==> config.mk <==
export PLATFORM = ihp-sg13g2
export DESIGN_NAME = hazard_forward_unit
export DESIGN_NICKNAME = d
export VERILOG_FILES = /design/src/rtl/hazard_forward_unit_pkg.sv /design/src/rtl/hazard_forward_unit_compare.sv /design/src/rtl/hazard_forward_unit.sv
export SDC_FILE = /design/constraint.sdc
export NUM_CORES = 1
export LEC_CHECK = 0
export ABC_AREA = 1
export BUFFER_PORTS_ARGS = -buffer_cell sg13g2_buf_2
export CAP_MARGIN = 20
export CORE_AREA = 20 20 91 94
export DETAILED_ROUTE_END_ITERATION = 10
export DIE_AREA = 0 0 111 114
export PLACE_DENSITY_LB_ADDON = 0.05
export REMOVE_ABC_BUFFERS = 1
export SLEW_MARGIN = 20
export SYNTH_ARGS = -nofsm -noshare
export SYNTH_HDL_FRONTEND = slang
export SYNTH_SLANG_ARGS = --single-unit
==> constraint.sdc <==
create_clock -name clk -period 1.3 [get_ports clk]
set_input_delay 0.26 -clock clk [delete_from_list [all_inputs] [get_ports clk]]
set_output_delay 0.26 -clock clk [all_outputs]
set_load 0.02 [all_outputs]
==> src/rtl/hazard_forward_unit_pkg.sv <==
// Shared types for the hazard/forwarding unit: operand-mux select encodings
// and the shadow-pipeline stage records.
package hazard_forward_unit_pkg;

  // Record address fields are sized for the widest register file this unit
  // is expected to serve. Narrower indices are zero-extended on entry, so
  // REG_ADDR_W in the top must not exceed this value.
  localparam int REC_ADDR_W = 6;

  // EXE operand-mux select encodings. 2'b11 is never driven.
  typedef enum logic [1:0] {
    SEL_ID  = 2'b00,  // register-file value read in ID
    SEL_WB  = 2'b01,  // result currently in WB
    SEL_MEM = 2'b10   // result currently in MEM
  } sel_t;

  // What every shadow stage tracks about the instruction it holds.
  typedef struct packed {
    logic                  valid;
    logic                  wb_en;
    logic                  mem_read;
    logic [REC_ADDR_W-1:0] dest;
  } stage_rec_t;

  // EXE also keeps the source indices so the forwarding selects can be
  // computed from registered state only.
  typedef struct packed {
    stage_rec_t            base;
    logic [REC_ADDR_W-1:0] src1;
    logic [REC_ADDR_W-1:0] src2;
    logic                  use_src2;
  } exe_rec_t;

  localparam stage_rec_t STAGE_REC_EMPTY = '0;
  localparam exe_rec_t   EXE_REC_EMPTY   = '0;

endpackage

==> src/rtl/hazard_forward_unit_compare.sv <==
// hazard_compare: does a stage record produce the register a source reads?
// A hit needs a live instruction that writes back, a source that is
// actually read, and equal indices. need_load further restricts the hit to
// loads, which is how the load-use check reuses the same comparator.
module hazard_compare
  import hazard_forward_unit_pkg::*;
(
  input  stage_rec_t            rec,
  input  logic [REC_ADDR_W-1:0] src,
  input  logic                  src_used,
  input  logic                  need_load,
  output logic                  match
);

  logic producer_ok;
  logic idx_eq;

  assign producer_ok = rec.valid & rec.wb_en & (~need_load | rec.mem_read);
  assign idx_eq      = (rec.dest == src);
  assign match       = producer_ok & src_used & idx_eq;

endmodule

==> src/rtl/hazard_forward_unit.sv <==
// hazard_forward_unit: shadow EXE/MEM/WB pipeline that drives the EXE
// operand-mux selects and the RAW-hazard stall for the instruction in ID.
module hazard_forward_unit
  import hazard_forward_unit_pkg::*;
#(
  parameter int REG_ADDR_W = 4
) (
  input  logic                  clk,
  input  logic                  rst,
  input  logic                  forward_en,
  input  logic                  flush,
  input  logic                  id_valid,
  input  logic [REG_ADDR_W-1:0] id_src1,
  input  logic [REG_ADDR_W-1:0] id_src2,
  input  logic                  id_use_src2,
  input  logic                  id_wb_en,
  input  logic                  id_mem_read,
  input  logic [REG_ADDR_W-1:0] id_dest,
  output logic                  stall,
  output logic [1:0]            sel_src1,
  output logic [1:0]            sel_src2
);

  // Zero-extend an ID register index to record width.
  function automatic logic [REC_ADDR_W-1:0] widen_idx(input logic [REG_ADDR_W-1:0] idx);
    return REC_ADDR_W'(idx);
  endfunction

  // MEM has priority over WB because it holds the younger write.
  function automatic sel_t pick_sel(input logic en, input logic mem_hit, input logic wb_hit);
    sel_t s;
    s = SEL_ID;
    if (en) begin
      if (mem_hit)     s = SEL_MEM;
      else if (wb_hit) s = SEL_WB;
    end
    return s;
  endfunction

  exe_rec_t   id_rec;
  exe_rec_t   exe_rec_d, exe_rec_q;
  stage_rec_t mem_rec_d, mem_rec_q;
  stage_rec_t wb_rec_d,  wb_rec_q;

  logic [REC_ADDR_W-1:0] id_src1_w;
  logic [REC_ADDR_W-1:0] id_src2_w;

  logic mem_hit_exe1, mem_hit_exe2;
  logic wb_hit_exe1,  wb_hit_exe2;
  logic exe_hit_id1,  exe_hit_id2;
  logic mem_hit_id1,  mem_hit_id2;
  logic src2_used_id;
  logic stall_w;

  assign id_src1_w    = widen_idx(id_src1);
  assign id_src2_w    = widen_idx(id_src2);
  assign src2_used_id = id_valid & id_use_src2;

  // Package the ID-stage instruction as an EXE record.
  always_comb begin
    id_rec               = EXE_REC_EMPTY;
    id_rec.base.valid    = id_valid;
    id_rec.base.wb_en    = id_wb_en;
    id_rec.base.mem_read = id_mem_read;
    id_rec.base.dest     = widen_idx(id_dest);
    id_rec.src1          = id_src1_w;
    id_rec.src2          = id_src2_w;
    id_rec.use_src2      = id_use_src2;
  end

  // ---- ID -> EXE boundary: stall checks against the instruction in ID ----
  // With forwarding on, only a load in EXE blocks (its data is not ready
  // until MEM); with forwarding off, any producer in EXE blocks.
  hazard_compare u_cmp_exe_id1 (
    .rec       (exe_rec_q.base),
    .src       (id_src1_w),
    .src_used  (id_valid),
    .need_load (forward_en),
    .match     (exe_hit_id1)
  );

  hazard_compare u_cmp_exe_id2 (
    .rec       (exe_rec_q.base),
    .src       (id_src2_w),
    .src_used  (src2_used_id),
    .need_load (forward_en),
    .match     (exe_hit_id2)
  );

  // Producers in MEM only matter when there is no forwarding path; WB is
  // covered by the write-first register file.
  hazard_compare u_cmp_mem_id1 (
    .rec       (mem_rec_q),
    .src       (id_src1_w),
    .src_used  (id_valid),
    .need_load (1'b0),
    .match     (mem_hit_id1)
  );

  hazard_compare u_cmp_mem_id2 (
    .rec       (mem_rec_q),
    .src       (id_src2_w),
    .src_used  (src2_used_id),
    .need_load (1'b0),
    .match     (mem_hit_id2)
  );

  assign stall_w = exe_hit_id1 | exe_hit_id2 |
                   (~forward_en & (mem_hit_id1 | mem_hit_id2));
  assign stall   = stall_w;

  // ---- EXE operand selects: registered EXE sources vs MEM/WB producers ----
  hazard_compare u_cmp_mem_exe1 (
    .rec       (mem_rec_q),
    .src       (exe_rec_q.src1),
    .src_used  (1'b1),
    .need_load (1'b0),
    .match     (mem_hit_exe1)
  );

  hazard_compare u_cmp_mem_exe2 (
    .rec       (mem_rec_q),
    .src       (exe_rec_q.src2),
    .src_used  (exe_rec_q.use_src2),
    .need_load (1'b0),
    .match     (mem_hit_exe2)
  );

  hazard_compare u_cmp_wb_exe1 (
    .rec       (wb_rec_q),
    .src       (exe_rec_q.src1),
    .src_used  (1'b1),
    .need_load (1'b0),
    .match     (wb_hit_exe1)
  );

  hazard_compare u_cmp_wb_exe2 (
    .rec       (wb_rec_q),
    .src       (exe_rec_q.src2),
    .src_used  (exe_rec_q.use_src2),
    .need_load (1'b0),
    .match     (wb_hit_exe2)
  );

  // An invalid EXE record cannot hit (its producers are gated by the
  // records' own valid bits, and a bubble's sources are never consumed).
  assign sel_src1 = pick_sel(forward_en & exe_rec_q.base.valid, mem_hit_exe1, wb_hit_exe1);
  assign sel_src2 = pick_sel(forward_en & exe_rec_q.base.valid, mem_hit_exe2, wb_hit_exe2);

  // Next shadow state: shift EXE->MEM->WB; EXE takes ID or a bubble when
  // the ID instruction is held back or squashed.
  always_comb begin
    exe_rec_d = id_rec;
    if (stall_w || flush) begin
      exe_rec_d = EXE_REC_EMPTY;
    end
    mem_rec_d = exe_rec_q.base;
    wb_rec_d  = mem_rec_q;
  end

  // ---- EXE/MEM/WB pipeline registers; reset discards everything in flight ----
  always_ff @(posedge clk) begin
    if (!rst) begin
      exe_rec_q <= EXE_REC_EMPTY;
      mem_rec_q <= STAGE_REC_EMPTY;
      wb_rec_q  <= STAGE_REC_EMPTY;
    end else begin
      exe_rec_q <= exe_rec_d;
      mem_rec_q <= mem_rec_d;
      wb_rec_q  <= wb_rec_d;
    end
  end

endmodule

-- Yosys cells after proc, flatten, opt, wreduce, memory -nomap -nowiden
Index checks and enable logic that the tools add are counted.
- output and inout bits: 5
- bits in registers: 38
- multiplexer cells: 6
- equal/unequal tests: 8
- reductions and logical operators: 2
- bitwise logic cells: 27
- operators by type and width (operator ; number):
    == test 6 x 4 -> 1 bit ; 4
    == test 6 bit ; 4
    AND 1 bit ; 21
    two-way mux 2 bit ; 4
    OR 1 bit ; 4
    two-way mux 1 bit ; 2
    NOT 1 bit ; 2
    OR reduction 2 bit ; 1
    logical OR 1 bit ; 1

-- Depth between registers and ports, before layout
Gate-level depths: netlist of the first run.
- word-level depth: 9
- gate-level depth with buffers: 11

-- Cells and area by module
From an unflattened synthesis of the first run, not the netlist that was laid out.
- cell total of the unflattened synthesis: 321
- area, all modules: 3939.1 um^2
- modules (own cells, without submodules) (module ; times used ; area each (um^2) ; cells an instance ; seq. area each (um^2)):
    hazard_forward_unit ; 1 ; 2255.3 ; 113 ; 1469.7
    hazard_compare ; 8 ; 210.5 ; 26 ; 0.0

-- Worst setup path after synthesis of the first run
No wires, ideal clock.
- path type: input -> output
- start point: in forward_en
- end point: out sel_src1[0]
- arrival: 0.827 ns
- required time: 1.040 ns
- path slack: 0.213 ns
- stages: 4
- buffers on the path: 0
- cell sequence: nand2_1 > nor2_1 > nand3_1 > nor4_1
- word-level cells in the longest chain between the ends: 2
- ends and longest elaborated chain (item ; RTL line ; RTL):
    start: declaration ; hazard_forward_unit.sv:10 ; input logic forward_en,
    AND 1 bit ; hazard_forward_unit.sv:147 ; assign sel_src1 = pick_sel(forward_en & exe_rec_q.base.valid, mem_hit_exe1, wb_hit_exe1);
    two-way mux 2 bit ; hazard_forward_unit.sv:33 ; if (en) begin
    end: declaration ; hazard_forward_unit.sv:20 ; output logic [1:0] sel_src1,
Every way passes these cells.

-- Worst setup path after layout of the first run
- start point: reg mem_rec_q[0] (netlist bit)
- end point: out sel_src2[1]
- word-level cells in the longest chain between the ends: 4
- ends and longest elaborated chain (item ; RTL line ; RTL):
    start: declaration ; hazard_forward_unit.sv:42 ; stage_rec_t mem_rec_d, mem_rec_q;
    start signal: assignment ; hazard_forward_unit.sv:169 ; mem_rec_q <= mem_rec_d;
    == test 6 bit ; hazard_forward_unit_compare.sv:19 ; assign idx_eq = (rec.dest == src);
    AND 1 bit ; hazard_forward_unit_compare.sv:20 ; assign match = producer_ok & src_used & idx_eq;
    two-way mux 2 bit ; hazard_forward_unit.sv:34 ; if (mem_hit) s = SEL_MEM;
    two-way mux 2 bit ; hazard_forward_unit.sv:33 ;
    end: declaration ; hazard_forward_unit.sv:21 ; output logic [1:0] sel_src2
Every way passes these cells.

==> impl_metrics.json, run 1 <==
{
  "startpoint_type": "register",
  "yosys-top-cells-area": "dfrbpq_1, nand2_1, xnor2_1",
  "crit_family": "simple AND/OR/NAND/NOR gates",
  "multi_input_area_um2": 1140,
  "clock.fmax_ghz": 0.793,
  "syn_to_final_growth_pct": 19.6,
  "rsz0062_at_grt": "yes",
  "grt_max_degree": 9,
  "syn_inst": 162,
  "slew_headroom_pct": 91.4,
  "cts_buffers": 5,
  "first_global_vias": 1055,
  "firstDrtPassIters": 4,
  "grt_use_metal2_pct": 13.8,
  "r2r_slack_ps": 140,
  "min_from": "id_dest[1]",
  "ys_seq_area_share_pct": 51.4,
  "max_stage_delay_ps": 230,
  "grtUsagemetal3_pct": 6.50,
  "diodes": 0,
  "io_pins": 25,
  "finalPower_w": 0.00165,
  "rows": 18,
  "via_per_inst": 4.57,
  "io_buffers": 24,
  "drc_errors": 0,
  "cts_hold_buf": 0,
  "power_frac_seq_pct": 73.3,
  "totalWireLength_um": 4070,
  "fp.dieW_um": 111,
  "critPathArrivalTime_ps": 1000,
  "synth_cell_type_count": 21,
  "required_ps": 1040,
  "yosys.area.top_type_share_pct": 51.4,
  "core_um2": 4800,
  "dp.cells": 213,
  "power.leakage_nw": 115,
  "nWellTaps": 0,
  "fillerInstances": 256,
  "crit_fanout": 5,
  "avgRoutedWirePerCell_um": 18.4,
  "synth_flop_cell": "dfrbpq_1",
  "ant_nets": 0,
  "internal_power_w": 0.00140,
  "synth.most_common_cell": "nand2_1",
  "path_class": "register to output port",
  "max_cap_viol_count": 0,
  "worst-path-buf-inv": 1,
  "synth_top_cell_by_area": "dfrbpq_1",
  "fin_crit_ps": 1260,
  "gp_congestion": 0.495,
  "hp-class": "input port to register",
  "regToRegStartpoint": "mem_rec_q[2]$_SDFF_PN0_",
  "die_h_um": 114,
  "drt-initial-drc-count": 56,
  "use_metal4_pct": 0,
  "clk_pin_slew_ps": 50,
  "report.final.slew_viol_count": 0,
  "critical_path.startpoint": "mem_rec_q[0]$_SDFF_PN0_",
  "drv_fanout": 0,
  "grt_usage_pct": 4.79,
  "vias": 1010,
  "switching_share_pct": 15.0,
  "final_util_pct": 66.6,
  "busiest_layer": "Metal2",
  "hold_violations": 0,
  "status": "complete, no violations",
  "setup_viol": 0,
  "seqCellArea_um2": 1380,
  "overflow": 0,
  "synth-warning-count": 1,
  "holdWs_ps": 219,
  "clock-root-buffer": "buf_4",
  "p_per_area_nw_per_um2": 515,
  "p_sw_w": 0.000246,
  "die-area_um2": 12700,
  "clock_latency_ps": 200,
  "clkPwrFrac_pct": 19.1,
  "htreeDepth": 2,
  "antenna_found_initial": 0,
  "crit_chain": "xnor2_1 -> nand4_1 -> nor3_2 -> buf_2",
  "setup.worst_path.end_class": "output port",
  "worst_pin_slew_ps": 214,
  "finClkSkew_ps": 3.95,
  "p_comb_share_pct": 7.6,
  "yosys-top-cells-count": "nand2_1, dfrbpq_1, inv_1",
  "grt_pass1_wl_um": 6390,
  "cts_tree": "done",
  "synth_seq_cells": 28,
  "syn_area_per_cell_um2": 16.5,
  "numClockSinks": 28,
  "hpwlAfterDp_um": 3290,
  "finalCritPeriodShare_pct": 97.0,
  "cts_max_path_buffers": 2,
  "drive_gt1_share_pct": 24.9,
  "syn_area_um2": 2670,
  "final_cell_count_no_fill": 221,
  "start_util_pct": 55.6,
  "nNetsFinal": 243,
  "cp_slowest_cell": "dfrbpq_2",
  "ir_drop_uv": 7900
}
## final timing paths
path | end | cells after the start
setup / recovery | sel_src2[1] | 4
hold / removal | exe_rec_q[14]$_SDFF_PP0_ | 2
setup reg to reg | exe_rec_q[19]$_SDFF_PP0_ | 10
hold reg to reg | wb_rec_q[7]$_SDFF_PN0_ | 2
## layout by cell type, fill, tap and decap left out, drive strengths merged
| master | n |
|---|---|
| a21oi | 2 |
| nor2b | 19 |
| xor2 | 12 |
| tiehi | 28 |
| nor4 | 2 |
| nor3 | 3 |
| nand2 | 35 |
| buf | 35 |
| dfrbpq | 28 |
| nand4 | 2 |
| inv | 20 |
| nand2b | 3 |
| nand3 | 5 |
| xnor2 | 13 |
| nor2 | 12 |
| o21ai | 2 |
## layout make-up
class	count	share of cell area (%)
flip-flops and latches	28	43.2
inverters	20	3.52
repair buffers	30	9.14
multi-input cells	110	35.5
clock buffers	5	2.27
tie cells	28	6.36
## metal layers
layer | share of wire, % | up-vias | routed length [µm]
Metal3 | 38 | 13 | 1550
Metal1 | - | 605 | -
Metal4 | 1.1 | 0 | 46
Metal2 | 61 | 392 | 2470
Metal5 | 0 | - | 0
## logic make-up (layout without fill, tap and decap cells)
| logic type | count (synthesis) | count (layout) | synth area share, % |
|---|---|---|---|
| and+or+nand+nor | 81 | 81 | 26.4 |
| AOI/OAI and AO/OA | 4 | 4 | 1.36 |
| xor gates and xnor gates | 25 | 25 | 13.6 |
| other | 1 | 28 | 0.272 |
| buffers and inverters | 23 | 55 | 7.07 |
| DFF | 28 | 28 | 51.4 |
## stage by stage
stage	setup WS [ps]	setup TNS (ps)	area (µm²)
global route	-46.2	-139	3200
finish	38.4	0	3200
detailed placement	87.8	0	3030
global placement	92.0	0	3030
floorplan	41.5	0	2790
CTS	3.53	0	3110
## registers in the layout (all words and copies together), names as in the netlist
name and count:
mem_rec_q 6, exe_rec_q 16, wb_rec_q 6
## power groups by stage
| stage | Clock, W | Combinational [W] | Sequential [W] |
|---|---|---|---|
| 2_1_floorplan | 0 | 0.0000785 | 0.00122 |
| 3_3_place_gp | 0 | 0.000118 | 0.00122 |
| 3_5_place_dp | 0 | 0.000120 | 0.00122 |
| 4_1_cts | 0.000329 | 0.000121 | 0.00120 |
| 5_1_grt | 0.000356 | 0.000141 | 0.00121 |
| 6_report | 0.000314 | 0.000125 | 0.00121 |
## what timing repair did
item,in CTS,in global routing
hold endpoints to repair,0,0
gates resized for setup,1,11
setup buffers,0,3
pin swaps,0,7
cloned,0,0
endpoints found under the setup margin,1,12
Note: power is estimated with default switching activity, not from simulation.
==> run 2, diff against run 1 <==
--- a/config.mk
+++ b/config.mk
@@ -11,8 +11,10 @@
 export CORE_AREA = 20 20 91 94
 export DETAILED_ROUTE_END_ITERATION = 10
 export DIE_AREA = 0 0 111 114
+export GPL_TIMING_DRIVEN = 0
 export PLACE_DENSITY_LB_ADDON = 0.05
 export REMOVE_ABC_BUFFERS = 1
+export SETUP_SLACK_MARGIN = 0.05
 export SLEW_MARGIN = 20
 export SYNTH_ARGS = -nofsm -noshare
 export SYNTH_HDL_FRONTEND = slang
==> impl_metrics.json, run 2 (synthesis gave the netlist of run 1 again) <==
{
  "cts_max_path_buffers": 2,
  "fillerInstances": 247,
  "hp-class": "input port to register",
  "io_pins": 25,
  "required_ps": 1040,
  "vias": 1069,
  "fp.dieW_um": 111,
  "dpl_worst_slack_ps": -166,
  "hpwlAfterDp_um": 3370,
  "nNetsFinal": 244,
  "grt_usage_pct": 5.07,
  "htreeDepth": 2,
  "p_per_area_nw_per_um2": 515,
  "worst_pin_slew_ps": 169,
  "report.final.slew_viol_count": 0,
  "drv_fanout": 0,
  "rsz0062_at_grt": "yes",
  "power.leakage_nw": 114,
  "firstDrtPassIters": 4,
  "clock-root-buffer": "buf_4",
  "drt-initial-drc-count": 60,
  "avgRoutedWirePerCell_um": 18.8,
  "wl_metal2_um": 2410,
  "fin_crit_ps": 1230,
  "setup_viol": 0,
  "first_global_vias": 1072,
  "clock_latency_ps": 190,
  "start_util_pct": 55.6,
  "antenna_found_initial": 0,
  "grt_pass1_wl_um": 6670,
  "ant_nets": 0,
  "dr_wl_metal3_um": 1630,
  "nWellTaps": 0,
  "numClockSinks": 28,
  "core_um2": 4800,
  "gp_congestion": 0.501,
  "place_area_um2": 3040,
  "finalCritPeriodShare_pct": 95.0,
  "layout_common_cells": "nand2_1, tiehi, buf_2",
  "diodes": 0,
  "startpoint_type": "register",
  "slew_headroom_pct": 93.3,
  "totalWireLength_um": 4180,
  "setup.worst_path.end_class": "output port",
  "path_class": "register to output port",
  "ir_drop_uv": 9510,
  "via_per_inst": 4.82,
  "die_h_um": 114,
  "hold_violations": 0,
  "io_buffers": 24,
  "max_cap_viol_count": 0,
  "largest-register": "exe_rec_q",
  "grt_max_degree": 9,
  "setup_slack_ps": 65.6,
  "finClkSkew_ps": 3.20,
  "rows": 18,
  "clock.fmax_ghz": 0.810,
  "critPathArrivalTime_ps": 970,
  "largestRegisters": "exe_rec_q (16), mem_rec_q (6), wb_rec_q (6)",
  "status": "complete, no violations",
  "cts_buffers": 5,
  "drc_errors": 0,
  "postLayoutCellArea_um2": 3210,
  "metal4_length_um": 134,
  "syn_to_final_growth_pct": 20.0,
  "largest_reg_flops": 16,
  "cts_tree": "done",
  "drive_gt1_share_pct": 26.6,
  "overflow": 0,
  "clk_pin_slew_ps": 50,
  "crit_fanout": 5,
  "die-area_um2": 12700
}
-- run 2: cell types whose count changed in the layout (fill, tap and decap cells not counted) --
cell	change
nor2_1	+1
buf_8	-1
nand2_2	+2
dfrbpq_1	-2
buf_2	+1
nor4_1	-1
nor2_2	-1
nor3_1	+1
buf_4	+1
nor4_2	+1
nand2_1	-2
nor3_2	-1
dfrbpq_2	+2
-- run 2: power breakdown --
| group | switching (W) | total, W | internal (W) |
|---|---|---|---|
| clock network | 0.000172 | 0.000315 | 0.000142 |
| registers | 0.0000144 | 0.00121 | 0.00119 |
| logic | 0.0000624 | 0.000128 | 0.0000654 |
| total | 0.000249 | 0.00165 | 0.00140 |
-- run 2: worst max-delay path, stage by stage, from the launching register on --
cell and delay [ps]:
dfrbpq_2 230, buf_1 90, xnor2_1 90, nand4_1 130
nor2_1 100, nor4_2 50, buf_2 100
-- run 2: routing by layer --
metal / GRT usage, % / part of all wire, % / vias to the layer above
Metal3: 7.04 / 39 / 20
Metal5: 0 / 0 / -
Metal1: - / - / 605
Metal2: 14.3 / 58 / 444
Metal4: 0 / 3.2 / 0
-- run 2: timing repair --
item,CTS,global route
pin swaps,0,5
setup buffers,0,3
endpoints found under the setup margin,12,13
hold buffers,0,0
resized for setup,8,9
-- run 2: metrics by stage --
stage	setup TNS [ps]	power, W	std cells	util, %	hold WS [ps]
6_report	0	0.00165	222	66.8	220
2_1_floorplan	0	0.00130	186	-	245
3_3_place_gp	-4060	0.00134	210	62.7	255
4_1_cts	0	0.00166	219	65.2	212
5_1_grt	-18.6	0.00171	222	66.8	204
3_5_place_dp	-1250	0.00134	214	63.3	260
-- run 2: cell type report --
type	instances	area, µm²	share of cell area (%)
inverters	20	112	3.51
clock buffers	5	72.6	2.26
tie cells	28	203	6.34
flip-flops and latches	28	1380	43.1
multi-input cells	110	1140	35.7
repair buffers	31	292	9.11
-- run 2: path summary, 6_finish.rpt --
path	from	endpoint	slack [ps]	cells after the start
min reg2reg	exe_rec_q[20]$_SDFF_PP0_	mem_rec_q[7]$_SDFF_PN0_	280	2
min	id_dest[1]	exe_rec_q[14]$_SDFF_PP0_	220	2
max reg2reg	mem_rec_q[2]$_SDFF_PN0_	exe_rec_q[0]$_SDFF_PP0_	150	10
max	mem_rec_q[2]$_SDFF_PN0_	sel_src1[0]	70	6
==> run 3, diff against run 2 <==
==> constraint.sdc (replaced) <==
create_clock -name clk -period 1.4 [get_ports clk]
set_input_delay 0.28 -clock clk [delete_from_list [all_inputs] [get_ports clk]]
set_output_delay 0.28 -clock clk [all_outputs]
set_load 0.02 [all_outputs]
==> impl_metrics.json, run 3 (synthesis gave the netlist of run 1 again) <==
{
  "hpwlAfterDp_um": 3370,
  "io_buffers": 24,
  "rsz0062_at_grt": "no",
  "firstDrtPassIters": 4,
  "die_h_um": 114,
  "diodes": 0,
  "setup.worst_path.end_class": "output port",
  "largestRegisters": "exe_rec_q (16), mem_rec_q (6), wb_rec_q (6)",
  "startpoint_type": "register",
  "postLayoutCellArea_um2": 3160,
  "nWellTaps": 0,
  "via_per_inst": 4.80,
  "grt_usage_pct": 5.07,
  "cp_slowest_cell": "dfrbpq_1",
  "drive_gt1_share_pct": 24.0,
  "setup_viol": 0,
  "r2r_slack_ps": 200,
  "start_util_pct": 55.6,
  "cts_tree": "done",
  "core_um2": 4800,
  "hp-class": "input port to register",
  "clock.fmax_ghz": 0.793,
  "worstHoldPathCells": 2,
  "grt_pass1_wl_um": 6700,
  "layout_common_cells": "nand2_1, tiehi, buf_2",
  "largest-register": "exe_rec_q",
  "first_global_vias": 1072,
  "fin_crit_ps": 1260,
  "nNetsFinal": 243,
  "die-area_um2": 12700,
  "ir_drop_uv": 8820,
  "drc_errors": 0,
  "numClockSinks": 28,
  "clk_pin_slew_ps": 50,
  "max_cap_viol_count": 0,
  "totalWireLength_um": 4180,
  "power.leakage_nw": 115,
  "gp_congestion": 0.501,
  "slew_headroom_pct": 93.3,
  "regToRegStartpoint": "mem_rec_q[1]$_SDFF_PN0_",
  "finalCritPeriodShare_pct": 90.0,
  "antenna_found_initial": 0,
  "crit_chain": "xnor2_1 -> nor2b_1 -> nand2_1 -> nand2_2 -> nand2_2 -> nand2_1 -> buf_2",
  "layout_commonest_cell": "nand2_1",
  "path_class": "register to output port",
  "report.final.slew_viol_count": 0,
  "critPathArrivalTime_ps": 980,
  "clock_latency_ps": 200,
  "clock-root-buffer": "buf_4",
  "drv_fanout": 0,
  "place_area_um2": 3040,
  "final_util_pct": 65.8,
  "io_pins": 25,
  "cts_max_path_buffers": 2,
  "p_per_area_nw_per_um2": 484,
  "htreeDepth": 2,
  "worstRegToRegCells": 9,
  "largest_reg_flops": 16,
  "cts_buffers": 5,
  "timing.rr.end": "exe_rec_q[0]$_SDFF_PP0_",
  "hold_violations": 0,
  "status": "complete, no violations",
  "dpl_worst_slack_ps": -86.0,
  "grt_max_degree": 9,
  "min_from": "id_dest[1]",
  "worstHoldEndpoint": "exe_rec_q[14]$_SDFF_PP0_",
  "worst_pin_slew_ps": 168,
  "cts_hold_buf": 0,
  "overflow": 0,
  "setup_slack_ps": 139,
  "ant_nets": 0,
  "avgRoutedWirePerCell_um": 18.9,
  "fp.dieW_um": 111,
  "max_stage_delay_ps": 250,
  "crit_fanout": 5,
  "finClkSkew_ps": 2.92,
  "vias": 1061,
  "required_ps": 1120,
  "drt-initial-drc-count": 45,
  "syn_to_final_growth_pct": 18.2,
  "rows": 18
}
-- run 3: cell count changes in the layout (fill, tap and decap cells not counted), sizes merged --
cell	previous run	this run
buf	36	35
-- run 3: power by group --
group / internal [W] / switching (W)
Combinational: 0.0000602 / 0.0000567
Clock: 0.000132 / 0.000158
Sequential: 0.00111 / 0.0000132
Total: 0.00130 / 0.000228
-- run 3: per-stage QoR --
step | setup TNS (ps) | power [W] | instances | hold slack [ps]
detailed placement | -611 | 0.00125 | 214 | 260
global placement | -2780 | 0.00124 | 210 | 255
finish | 0 | 0.00153 | 221 | 241
global route | 0 | 0.00158 | 221 | 224
CTS | 0 | 0.00154 | 219 | 232
floorplan | 0 | 0.00120 | 186 | 245
-- run 3: worst max path at each step --
stage | endpoint | start
floorplan | exe_rec_q[0]$_SDFF_PP0_ | id_src2[3]
detailed placement | exe_rec_q[0]$_SDFF_PP0_ | id_src1[1]
CTS | sel_src1[0] | exe_rec_q[21]$_SDFF_PP0_
global placement | exe_rec_q[0]$_SDFF_PP0_ | id_src1[1]
finish | stall | mem_rec_q[1]$_SDFF_PN0_
global route | stall | mem_rec_q[2]$_SDFF_PN0_
-- run 3: metal layers --
layer   wire length [µm]  vias to the layer above  track usage [%]
Metal3              1610                       28             7.04
Metal4               129                        0                0
Metal5                 0                        -                0
Metal2              2440                      430             14.3
Metal1                 -                      603                -
-- run 3: area by class of cell --
type / instances / area (µm²)
clock buffers: 5 / 72.6
fillers: 255 / 1640
inverters: 20 / 112
multi-input cells: 110 / 1120
flip-flops and latches: 28 / 1380
tie cells: 28 / 203
repair buffers: 30 / 270
-- run 3: repair_timing --
item                       4_1_cts  5_1_grt
setup buffers                    0        2
resized for setup                2        8
setup endpoints to repair        8       12
pin swaps                        0        1
-- run 3: worst max-delay path, delay by kind of cell (launching register included) --
family | cells | cell delay [ps]
buffers and inverters | 1 | 110
DFF | 1 | 250
and+or+nand+nor | 5 | 310
xor gates and xnor gates | 1 | 120
